## src/rtl/seq_shift_add_mult.sv

```systemverilog
// Sequential shift-add multiplier with a start/done handshake. It handles one multiplier
// bit per cycle and stops early once the remaining multiplier bits are all zero.
module seq_shift_add_mult #(
    parameter int WIDTH  = 16,
    parameter bit SIGNED = 1'b0
) (
    input  logic                 clk,
    input  logic                 rst_n,
    input  logic                 start,
    input  logic [WIDTH-1:0]     a,
    input  logic [WIDTH-1:0]     b,
    output logic                 busy,
    output logic                 done,
    output logic [2*WIDTH-1:0]   product
);

    localparam int CW = $clog2(WIDTH);

    localparam logic [1:0] S_IDLE = 2'd0;
    localparam logic [1:0] S_RUN  = 2'd1;
    localparam logic [1:0] S_SIGN = 2'd2;
    localparam logic [1:0] S_DONE = 2'd3;

    logic [1:0]         state_q,   state_d;
    logic [2*WIDTH-1:0] a_sh_q,    a_sh_d;
    logic [WIDTH-1:0]   b_sh_q,    b_sh_d;
    logic [2*WIDTH-1:0] acc_q,     acc_d;
    logic [CW-1:0]      cnt_q,     cnt_d;
    logic               neg_q,     neg_d;
    logic [2*WIDTH-1:0] product_q, product_d;

    logic [WIDTH-1:0]   a_mag;
    logic [WIDTH-1:0]   b_mag;
    logic [WIDTH-1:0]   b_next;

    always_comb begin
        // NOTE: every signal gets a default before the case so no path leaves one unassigned (no latches).
        state_d   = state_q;
        a_sh_d    = a_sh_q;
        b_sh_d    = b_sh_q;
        acc_d     = acc_q;
        cnt_d     = cnt_q;
        neg_d     = neg_q;
        product_d = product_q;

        // A most-negative operand maps to 2^(WIDTH-1), which still fits as an unsigned magnitude.
        a_mag  = (SIGNED && a[WIDTH-1]) ? -a : a;
        b_mag  = (SIGNED && b[WIDTH-1]) ? -b : b;
        b_next = b_sh_q >> 1;

        case (state_q)
            S_IDLE, S_DONE: begin
                if (start) begin
                    state_d = S_RUN;
                    a_sh_d  = {{WIDTH{1'b0}}, a_mag};
                    b_sh_d  = b_mag;
                    acc_d   = '0;
                    cnt_d   = '0;
                    neg_d   = SIGNED ? (a[WIDTH-1] ^ b[WIDTH-1]) : 1'b0;
                end else begin
                    state_d = S_IDLE;
                end
            end
            S_RUN: begin
                if (b_sh_q[0]) begin
                    acc_d = acc_q + a_sh_q;
                end
                a_sh_d = a_sh_q << 1;
                b_sh_d = b_next;
                cnt_d  = cnt_q + CW'(1);
                if (b_next == '0 || cnt_q == CW'(WIDTH - 1)) begin
                    if (SIGNED) begin
                        state_d = S_SIGN;
                    end else begin
                        state_d   = S_DONE;
                        product_d = acc_d;
                    end
                end
            end
            S_SIGN: begin
                acc_d     = neg_q ? -acc_q : acc_q;
                state_d   = S_DONE;
                product_d = acc_d;
            end
            default: state_d = S_IDLE;
        endcase
    end

    // NOTE: state registers use non-blocking assignments so every flop samples pre-edge values.
    always_ff @(posedge clk or negedge rst_n) begin
        if (!rst_n) begin
            state_q   <= S_IDLE;
            a_sh_q    <= '0;
            b_sh_q    <= '0;
            acc_q     <= '0;
            cnt_q     <= '0;
            neg_q     <= 1'b0;
            product_q <= '0;
        end else begin
            state_q   <= state_d;
            a_sh_q    <= a_sh_d;
            b_sh_q    <= b_sh_d;
            acc_q     <= acc_d;
            cnt_q     <= cnt_d;
            neg_q     <= neg_d;
            product_q <= product_d;
        end
    end

    assign busy    = (state_q == S_RUN) || (state_q == S_SIGN);
    assign done    = (state_q == S_DONE);
    assign product = product_q;

endmodule
```

## config.mk

```make
export PLATFORM = asap7
export DESIGN_NAME = seq_shift_add_mult
export DESIGN_NICKNAME = d
export VERILOG_FILES = /design/src/rtl/seq_shift_add_mult.sv
export SDC_FILE = /design/constraint.sdc
export NUM_CORES = 1
export LEC_CHECK = 0
export ABC_AREA = 1
export BUFFER_PORTS_ARGS = -buffer_cell BUFx2_ASAP7_75t_R
export CORE_ASPECT_RATIO = 0.8
export CORE_MARGIN = 3
export CORE_UTILIZATION = 45
export CORNER = BC
export DETAILED_ROUTE_END_ITERATION = 16
export GPL_TIMING_DRIVEN = 0
export SETUP_SLACK_MARGIN = 5.0
export SYNTH_ARGS = -nofsm -noshare
export SYNTH_HDL_FRONTEND = slang
export SYNTH_SLANG_ARGS = --single-unit
```

## constraint.sdc

```tcl
# times in ps, capacitances in fF
create_clock -name clk -period 270 [get_ports clk]
set_input_delay 54 -clock clk [delete_from_list [all_inputs] [get_ports clk]]
set_output_delay 54 -clock clk [all_outputs]
set_load 10 [all_outputs]
```

* Word level (Yosys, flattened, before mapping)
Cells that the tools add are included.
** Word-level totals
- Bits in registers :: 118
- Input bits :: 35
- Output and inout bits :: 34
- Word-level logic and storage cells :: 39
** Operators by class
- Add/sub/neg operators :: 2
- Equal/unequal tests :: 6
- Mux-type cells :: 14
- Bitwise gates (word level) :: 1
- Reductions and logical operators :: 10
** Operators with widths (number)
- 32-bit case mux with 2 select lines :: 3
- 32-bit 2-to-1 mux :: 4
- 32-bit adder :: 1
- 16-bit case mux with 2 select lines :: 1
- 16-bit zero test :: 1
- 16-bit 2-to-1 mux :: 1
- 4-bit case mux with 2 select lines :: 1
- 2-bit case mux with 3 select lines :: 1
- 2-bit AND reduction :: 3
- 4-bit by 1-bit adder with 4-bit output (second input constant) :: 1
- 2-bit equality test (second input constant) :: 2
- 4-bit equality test (second input constant) :: 1
- 4-bit 2-to-1 mux :: 1
- 2-bit != test (second input constant) :: 2
- 2-bit nonzero test :: 2
- 2-bit by 1-bit equality test with 1-bit output (second input constant) :: 1
- 2-bit zero test :: 1
- 1-bit logical OR :: 2
- 2-bit 2-to-1 mux :: 1
- 2-bit OR reduction :: 1
- 1-bit 2-to-1 mux :: 1
- 1-bit inverter :: 1

* Logic depth before layout (Yosys ltp)
Gate-level depths: netlist of run 1.
- Word-level depth :: 4
- Gate-level depth with buffers :: 13
- Mapped depth without buffers :: 12

* Worst setup path after synthesis of run 1
OpenSTA, ideal clock, no wires.
- Path type :: flip-flop to flip-flop
- Start :: register a_sh_q[1]
- End :: register acc_q[18]
- Setup time :: 15.5 ps
- Arrival :: 225.9 ps
- Required time :: 254.5 ps
- Path slack :: 28.6 ps
- Stages on the path, launching flop included :: 12
- Buffers on the path :: 0
- Period minus slack after synthesis :: 241.4 ps
- Cell sequence :: DFFASRHQNx1 > INVx1 > FAx1 > INVx1 > NAND2x1 > AOI22x1 > AOI21x1 > OAI21x1 > AOI21x1 > XOR2x2 > OAI21x1 > OAI21x1
** Between the ends
- Cells in the longest elaborated chain, start to end :: 3
** RTL lines
- from (decl) :: line 25 : logic [2*WIDTH-1:0] a_sh_q, a_sh_d;
- from (signal assigned) :: line 101 : a_sh_q <= a_sh_d;
- 32-bit adder :: line 66 : acc_d = acc_q + a_sh_q;
- 32-bit 2-to-1 mux :: line 65 : if (b_sh_q[0]) begin
- 32-bit case mux with 2 select lines :: line 51 : case (state_q)
- to (signal assigned) :: line 95 : acc_q <= '0;
- to (signal assigned) :: line 103 : acc_q <= acc_d;
- to (decl) :: line 27 : logic [2*WIDTH-1:0] acc_q, acc_d;
No other way between the ends.
A chain may end at the register's enable or synchronous reset.

* Final worst setup path of run 1
- Start :: register a_sh_q[0]
- End :: register acc_q[10]
Same word-level chain as after synthesis.

==> results of run 1 <==
power by group:
part,switching [mW],internal (mW),total (mW)
registers,0.290,1.08,1.37
logic,2.70,1.93,4.63
clock network,0.310,0.474,0.784
Yosys cell counts (all sizes together):
library cell  number
INV              130
NOR3               6
TIEHI              1
AND2              48
OA21              42
BUF               63
MAJ                5
AOI21             80
NAND3              4
OAI21             87
AND4               1
AO32              22
XNOR2             22
XOR2              39
AOI22              2
AND5               2
FA                 1
NAND2             86
DFFASRHQN        118
AND3              24
NOR2             117
OR2                6
AO21             133
OAI22             14
repair_timing:
item	CTS	global route
pin swaps	1	5
setup endpoints to repair	27	27
gates resized for setup	1	8
endpoints found under the hold margin	20	0
setup buffers	2	10
hold buffers	1	0
registers in the layout, summed over array words and instances (netlist names):
| register | cells |
|---|---|
| cnt_q | 4 |
| state_q | 2 |
| product | 32 |
| a_sh_q | 32 |
| acc_q | 32 |
| b_sh_q | 16 |
routing by layer:
layer,global-route usage [%],up-vias
M1,-,3765
M2,19.5,5778
M3,12.9,569
M4,2.71,88
M5,1.81,0
M6,0,0
M7,0,-
how the worst min path moves through the flow:
stage	to
global route	b_sh_q[15]
floorplan	product[5]
CTS	a_sh_q[0]
global placement	product[5]
finish	cnt_q[0]
detailed placement	product[6]
cell type report:
cell class	count	area [um2]	area share, %
Clock inverter	9	0.773	0.499
Tie cell	118	5.16	3.33
Clock buffer	23	4.43	2.86
Buffer	62	5.35	3.45
Tap cell	112	3.27	2.11
Timing Repair Buffer	83	6.81	4.39
Inverter	130	5.90	3.81
Multi-Input combinational cell	741	78.6	50.7
Sequential cell	118	44.7	28.9
through the flow:
stage	setup slack (ps)	cells	hold slack, ps
finish	12.6	1396	4.52
floorplan	28.6	1170	36.9
global placement	-1.93	1350	38.1
detailed placement	-4.43	1352	38.3
global route	6.11	1396	2.78
CTS	2.23	1386	3.33
logic make-up (layout without fill, tap and decap cells):
group	Yosys count	after routing	share of synthesized area (%)
AO/OA/AOI/OAI	380	380	30.0
AND/OR/NAND/NOR	294	294	20.4
buffers and inverters	193	307	8.33
flip-flops	118	118	33.2
XOR/XNOR	61	61	7.37
adder cells (fa/ha/maj)	6	6	0.639
other	1	118	0.0325
==> impl_metrics.json, run 1 <==
{
  "outcome": "complete, no violations",
  "r2r-end": "acc_q[10]",
  "vias": 10200,
  "fmax_mhz": 3890,
  "grt_pass1_wl_um": 5130,
  "skew_ps": 5.19,
  "synth_area_leaders": "DFFASRHQNx1 (33%), AO21x1 (8.5%), OAI21x1 (7.5%)",
  "first_iter_violations": 215,
  "wl_um": 3430,
  "reg2reg_from": "a_sh_q[0]",
  "setup_tns_ps": 0,
  "nFillCells": 1635,
  "mostFrequentLayoutCell": "AO21x1",
  "via_per_inst": 7.31,
  "path_delay_family": "compound AO/OA/AOI/OAI gates",
  "die_w_um": 25.3,
  "clock_latency_ps": 65,
  "slew_viol_final": 0,
  "initial_utilization_pct": 46.2,
  "grt_usage_pct": 7.52,
  "path_clk_slew_ps": 13,
  "rrSetupSlack_ps": 13,
  "cp-startpoint": "a_sh_q[0]",
  "ys_seq_elements": 118,
  "nNetsFinal": 1307,
  "ys_types": 35,
  "rr_worst_depth": 10,
  "hp-class": "in2async",
  "arrival_ps": 305,
  "synth_top_area_cell": "DFFASRHQNx1",
  "clock-sinks": 118,
  "path_buf_inv": 1,
  "rsz0062_at_grt": "no",
  "synth_area_um2": 135,
  "num_antenna_cells": 0,
  "drc": 0,
  "top_layer_used": "M5",
  "final-setup-viol-count": 0,
  "wl_m2_um": 1490,
  "critPathRequiredTime_ps": 317,
  "cp_max_fo": 4,
  "first_global_vias": 8819,
  "crit_end": "acc_q[10]",
  "grt_max_degree": 57,
  "placed_area_um2": 149,
  "cts_made_buffers": 17,
  "ir_drop_v": 0.00960,
  "wl_m3_um": 1450,
  "power.leakage_nw": 83.4,
  "max_stage_delay_ps": 52,
  "min_period_ps": 257,
  "htreeDepth": 4,
  "ant_nets": 0,
  "critPathKind": "reg2reg",
  "die_h_um": 21.5,
  "tritoncts": "built",
  "routed-wl-m4_um": 364,
  "syn2layout_area_growth_pct": 15.2,
  "pwr_density_cell_mw_per_mm2": 43700,
  "place_congestion": 0.592,
  "grt_overflow": 0,
  "io_buffers": 68,
  "num_rows": 56,
  "cp_cell_sequence": "NOR2x1 > FAx1 > INVx1 > NAND2x1 > AOI22x1 > AOI21x1 > OAI21x1 > XOR2x2 > AO21x1 > OAI22x1",
  "post-route-util_pct": 53.2,
  "power_mw": 6.78,
  "postSynthAreaPerCell_um2": 0.128,
  "clock_path_buffers": 2,
  "yosys_warnings": 1,
  "endpoint_kind": "flip-flop",
  "hold_viol_final": 0,
  "slowest_stage": "DFFASRHQNx1",
  "root_buffer": "BUFx4",
  "cp-start-kind": "flip-flop",
  "drive_gt1_share_pct": 28.0,
  "place_hpwl_um": 2690,
  "ios": 69,
  "drt_pass1_iterations": 3,
  "synthCells": 1053,
  "seq_area_frac_synth_pct": 33.2,
  "core_area_um2": 291,
  "final_cell_mix": "AO21x1 (131), DFFASRHQNx1 (118), TIEHIx1 (118), INVx1 (117), NOR2x1 (108)",
  "wl_per_cell_um": 2.45,
  "die_area_um2": 544,
  "drv_cap": 0,
  "stdcell_area_um2": 155,
  "path_depth": 10,
  "tightest_slew_ps": 124,
  "relSlewSlack_pct": 61.3,
  "min_period_over_period_pct": 95.3,
  "synth.top_cell.area_share_pct": 33.2
}
No activity file was read; power rests on OpenSTA's default activity.
==> inputs of run 2 (changes only) <==
Settings changed: MAX_ROUTING_LAYER set to M5.
==> run 2 against run 1 <==
- critical path depth shrank 4
- cell count is essentially flat
- maximum frequency shrank 0.25%
- largest power group unchanged
- worst setup slack lost 0.65 ps
- first-iteration DRC count grew 1.4%
- combinational power is essentially flat
- non-clock buffer count shrank 1
- sequential power is essentially flat
- global-route usage grew 2.3 points
- clock skew shrank 0.83 ps
- critical endpoint is now busy
==> impl_metrics.json, run 2 (synthesis gave the netlist of run 1 again) <==
{
  "core_area_um2": 291,
  "placed_area_um2": 149,
  "endpoint_kind": "primary output",
  "setup_tns_ps": 0,
  "nFillCells": 1635,
  "skew_ps": 4.36,
  "stdcell_area_um2": 155,
  "first_global_vias": 8788,
  "critPathRequiredTime_ps": 216,
  "grt_overflow": 0,
  "power.leakage_nw": 83.2,
  "tightest_slew_ps": 124,
  "slew_viol_final": 0,
  "num_antenna_cells": 0,
  "cp_max_fo": 10,
  "hold_viol_final": 0,
  "grt_max_degree": 57,
  "io_buffers": 68,
  "initial_utilization_pct": 46.2,
  "first_iter_violations": 218,
  "clock_path_buffers": 2,
  "arrival_ps": 204,
  "root_buffer": "BUFx4",
  "place_hpwl_um": 2690,
  "regArea_um2": 44.7,
  "syn2layout_area_growth_pct": 15.1,
  "die_area_um2": 544,
  "drt_pass1_iterations": 4,
  "clock_latency_ps": 64,
  "final-setup-viol-count": 0,
  "critPathKind": "reg2out",
  "fmax_mhz": 3880,
  "drc": 0,
  "multiInputGateArea_um2": 78.6,
  "cp-start-kind": "flip-flop",
  "drv_cap": 0,
  "relSlewSlack_pct": 61.2,
  "via_per_inst": 7.27,
  "pwr_density_cell_mw_per_mm2": 43700,
  "final_cell_mix": "AO21x1 (131), DFFASRHQNx1 (118), TIEHIx1 (118), INVx1 (117), NOR2x1 (108)",
  "htreeDepth": 4,
  "vias": 10100,
  "place_congestion": 0.646,
  "grt_pass1_wl_um": 5140,
  "ir_drop_v": 0.00960,
  "drive_gt1_share_pct": 28.0,
  "power_mw": 6.77,
  "ios": 69,
  "grt_usage_pct": 9.79,
  "die_w_um": 25.3,
  "hp-class": "in2reg",
  "outcome": "complete, no violations",
  "min_period_ps": 258,
  "nNetsFinal": 1306,
  "clock-sinks": 118,
  "num_rows": 56,
  "tritoncts": "built",
  "wl_um": 3420,
  "rsz0062_at_grt": "yes",
  "die_h_um": 21.5,
  "ant_nets": 0,
  "mostFrequentLayoutCell": "AO21x1",
  "cts_made_buffers": 17,
  "path_clk_slew_ps": 14,
  "min_period_over_period_pct": 95.6,
  "wl_per_cell_um": 2.45
}
==> run 2: cell count changes in the layout (fill, tap and decap cells not counted), sizes merged <==
cell and delta:
BUF -1
==> run 2: per-stage QoR <==
stage / instances / hold slack [ps] / util, % / setup slack [ps]
final: 1395 / 5.43 / 53.1 / 12.0
after detailed placement: 1352 / 38.4 / 51.0 / -4.54
after global placement: 1350 / 38.1 / 50.7 / -2.02
after floorplan: 1170 / 36.9 / - / 28.6
after CTS: 1386 / 3.29 / 52.8 / 2.12
after global routing: 1395 / 2.78 / 53.1 / 1.77
==> run 2: report_power, final <==
part           internal [mW]  switching, mW  leakage (nW)
Combinational           1.92           2.70          65.2
Sequential              1.08          0.291          13.3
Clock                  0.473          0.309          4.73
==> run 2: cell type report <==
type	instances	area share [%]
well taps	112	2.11
clock buffers	23	2.86
inverters	130	3.80
plain buffers	62	3.44
multi-input cells	741	50.7
repair buffers	82	4.34
flip-flops and latches	118	28.9
tie cells	118	3.33
clock inverters	9	0.499
==> run 2: final timing paths <==
kind                            start          to  slack, ps  cells after the start
setup / recovery           state_q[1]        busy         12                      6
hold / removal                  b[15]  b_sh_q[15]          5                      2
setup reg to reg            a_sh_q[0]   acc_q[10]         13                     10
hold reg to reg            product[5]  product[5]         39                      1
max in group asynchronous       rst_n  a_sh_q[25]        179                      3
min in group asynchronous       rst_n  a_sh_q[12]          6                      2
==> run 2: worst max-delay path, cell delays in order, from the launching register on <==
cell and delay, ps:
DFFASRHQNx1 41, BUFx4f 20, INVx2 12, NOR2x2 14, NOR2x2 14, INVx3 14, BUFx6f 19
==> run 2: timing repair <==
action | 4_1_cts | 5_1_grt
hold endpoints to repair | 20 | 0
hold buffers | 1 | 0
gates resized for setup | 1 | 6
setup buffers | 2 | 9
pin swaps | 1 | 4
endpoints found under the setup margin | 27 | 27
==> run 2: per-layer routing <==
| layer | track usage [%] | routed length, um | up-vias |
|---|---|---|---|
| M1 | - | - | 3763 |
| M2 | 19.6 | 1500 | 5738 |
| M3 | 12.9 | 1450 | 560 |
| M4 | 2.67 | 360 | 80 |
| M5 | 1.73 | 108 | 0 |
| M6 | - | 0 | 0 |
| M7 | - | 0 | - |
==> inputs of run 3 (changes only) <==
Settings changed: CAP_MARGIN set to 20, CELL_PAD_IN_SITES_DETAIL_PLACEMENT set to 0, CELL_PAD_IN_SITES_GLOBAL_PLACEMENT set to 1, PLACE_DENSITY_LB_ADDON set to 0.1.
==> run 3 against run 2 <==
- register-to-register slack about the same
- core utilization down 0.17 points
- die area unchanged
- sequential share of layout area increased by 0.093 points
- routed wire length grew 1.3%
- design area is 0.32% lower
- clock power increased by 2%
- highest routed layer unchanged
==> impl_metrics.json, run 3 (synthesis gave the netlist of run 1 again) <==
{
  "fin_cells": 1390,
  "slowest_stage": "DFFASRHQNx1",
  "p_switching_mw": 3.29,
  "min_period_over_period_pct": 95.2,
  "grt_max_degree": 53,
  "mostFrequentLayoutCell": "AO21x1",
  "max_stage_delay_ps": 38,
  "htreeDepth": 4,
  "wl_per_cell_um": 2.49,
  "root_buffer": "BUFx4",
  "path_delay_family": "buffers and inverters",
  "place_congestion": 0.651,
  "final-setup-viol-count": 0,
  "rsz0062_at_grt": "yes",
  "post-route-util_pct": 53.0,
  "grt_pass1_wl_um": 5120,
  "nNetsFinal": 1301,
  "syn2layout_area_growth_pct": 14.7,
  "stdcell_area_um2": 154,
  "arrival_ps": 304,
  "cp_max_fo": 5,
  "min_period_ps": 257,
  "grt_overflow": 0,
  "hold_viol_final": 0,
  "num_antenna_cells": 0,
  "relSlewSlack_pct": 65.1,
  "die_h_um": 21.5,
  "critPathRequiredTime_ps": 317,
  "clock_path_buffers": 2,
  "clock-sinks": 118,
  "final_cell_mix": "AO21x1 (131), DFFASRHQNx1 (118), TIEHIx1 (118), INVx1 (117), NOR2x1 (108)",
  "die_area_um2": 544,
  "drt_pass1_iterations": 4,
  "cp-start-kind": "flip-flop",
  "fmax_mhz": 3890,
  "initial_utilization_pct": 46.2,
  "p_comb_share_pct": 67.9,
  "intPower_mw": 3.48,
  "pre_cts_slack_ps": 2.55,
  "via_per_inst": 7.20,
  "tightest_slew_ps": 112,
  "multiInputGateArea_um2": 78.6,
  "drv_cap": 0,
  "die_w_um": 25.3,
  "num_rows": 56,
  "path_clk_slew_ps": 11,
  "placed_area_um2": 149,
  "critPathKind": "reg2reg",
  "pwr_density_cell_mw_per_mm2": 43800,
  "wl_um": 3460,
  "vias": 10000,
  "seq_power_share_pct": 20.3,
  "first_global_vias": 8626,
  "cts_made_buffers": 17,
  "drc": 0,
  "clock_power_share_pct": 11.8,
  "endpoint_kind": "flip-flop",
  "outcome": "complete, no violations",
  "io_buffers": 68,
  "layout_setup_ws_ps": 13.0,
  "tritoncts": "built",
  "place_hpwl_um": 2730,
  "power.leakage_nw": 82.6,
  "regArea_um2": 44.7,
  "core_area_um2": 291,
  "setup_tns_ps": 0,
  "skew_ps": 4.25,
  "crit_top_cell": "OAI21x1",
  "ir_drop_v": 0.00945,
  "ant_nets": 0,
  "ios": 69,
  "drive_gt1_share_pct": 27.7,
  "slew_viol_final": 0,
  "dp_cells": 1352,
  "hp-class": "in2reg",
  "grt_usage_pct": 9.87,
  "p_sw_share_pct": 48.6,
  "first_iter_violations": 183,
  "path_buf_inv": 5,
  "clock_latency_ps": 64,
  "cp_cell_sequence": "BUFx3 > INVx2 > FAx1 > INVx1 > NAND2x1 > AOI22x1 > BUFx3 > NAND2x1 > AOI21x1 > INVx1 > OAI21x1 > AND2x2 > OAI21x1 > OAI21x1",
  "nFillCells": 1707
}
run 3: cell types whose count changed in the layout (fill, tap and decap cells not counted):
| cell | before | now |
|---|---|---|
| BUFx12 | 2 | 4 |
| BUFx8 | 3 | 1 |
| BUFx3 | 34 | 30 |
| INVx4 | 2 | 1 |
| INVx3 | 5 | 4 |
| BUFx6f | 4 | 3 |
| BUFx2 | 99 | 104 |
| BUFx4f | 6 | 5 |
| INVx5 | 3 | 1 |
run 3: stage by stage:
stage	hold slack (ps)	power (mW)
after floorplan	36.9	5.35
after global placement	38.3	5.94
after detailed placement	38.4	5.96
after CTS	3.17	6.77
after global routing	2.71	7.01
final	5.57	6.77
run 3: power groups by stage:
stage | Sequential [mW] | Clock [mW] | Combinational (mW)
floorplan | 1.35 | 0 | 4.00
global placement | 1.39 | 0 | 4.55
detailed placement | 1.39 | 0 | 4.57
CTS | 1.38 | 0.802 | 4.60
global route | 1.40 | 0.826 | 4.79
finish | 1.37 | 0.797 | 4.59
run 3: worst paths after layout:
path | cells after the start | endpoint | from | slack (ps)
max | 14 | acc_q[20] | acc_q[1] | 13
min | 2 | b_sh_q[15] | b[15] | 6
max reg2reg | 14 | acc_q[20] | acc_q[1] | 13
min reg2reg | 1 | product[7] | product[7] | 39
max in group asynchronous | 3 | a_sh_q[22] | rst_n | 174
min in group asynchronous | 2 | b_sh_q[2] | rst_n | 8
run 3: area by class of cell:
type / instances / area share, %
Clock buffer: 27 / 3.14
Timing Repair Buffer: 77 / 4.03
Sequential cell: 118 / 29.0
Inverter: 130 / 3.82
Tie cell: 118 / 3.34
Clock inverter: 5 / 0.264
Tap cell: 112 / 2.12
Buffer: 62 / 3.42
Multi-Input combinational cell: 741 / 50.9
run 3: what timing repair did:
action | 4_1_cts | 5_1_grt
resized for setup | 1 | 2
setup buffers | 3 | 3
endpoints found under the setup margin | 23 | 8
hold buffers | 1 | 0
gates cloned | 0 | 0
pin swaps | 1 | 3
endpoints found under the hold margin | 13 | 0
run 3: per-layer routing:
| layer | wire, um | share of wire [%] | global-route usage, % |
|---|---|---|---|
| M2 | 1540 | 45 | 19.6 |
| M6 | 0 | 0 | - |
| M4 | 355 | 10 | 2.81 |
| M5 | 92 | 2.7 | 1.67 |
| M3 | 1470 | 42 | 13.1 |
| M7 | 0 | 0 | - |
run 3: worst reg2reg max path, stage by stage, from the launching register on:
cell and delay [ps]:
DFFASRHQNx1 38, BUFx3 20, INVx2 13, FAx1 17
INVx1 13, NAND2x1 12, AOI22x1 19, BUFx3 19
NAND2x1 8, AOI21x1 18, INVx1 11, OAI21x1 12
AND2x2 17, OAI21x1 12, OAI21x1 12
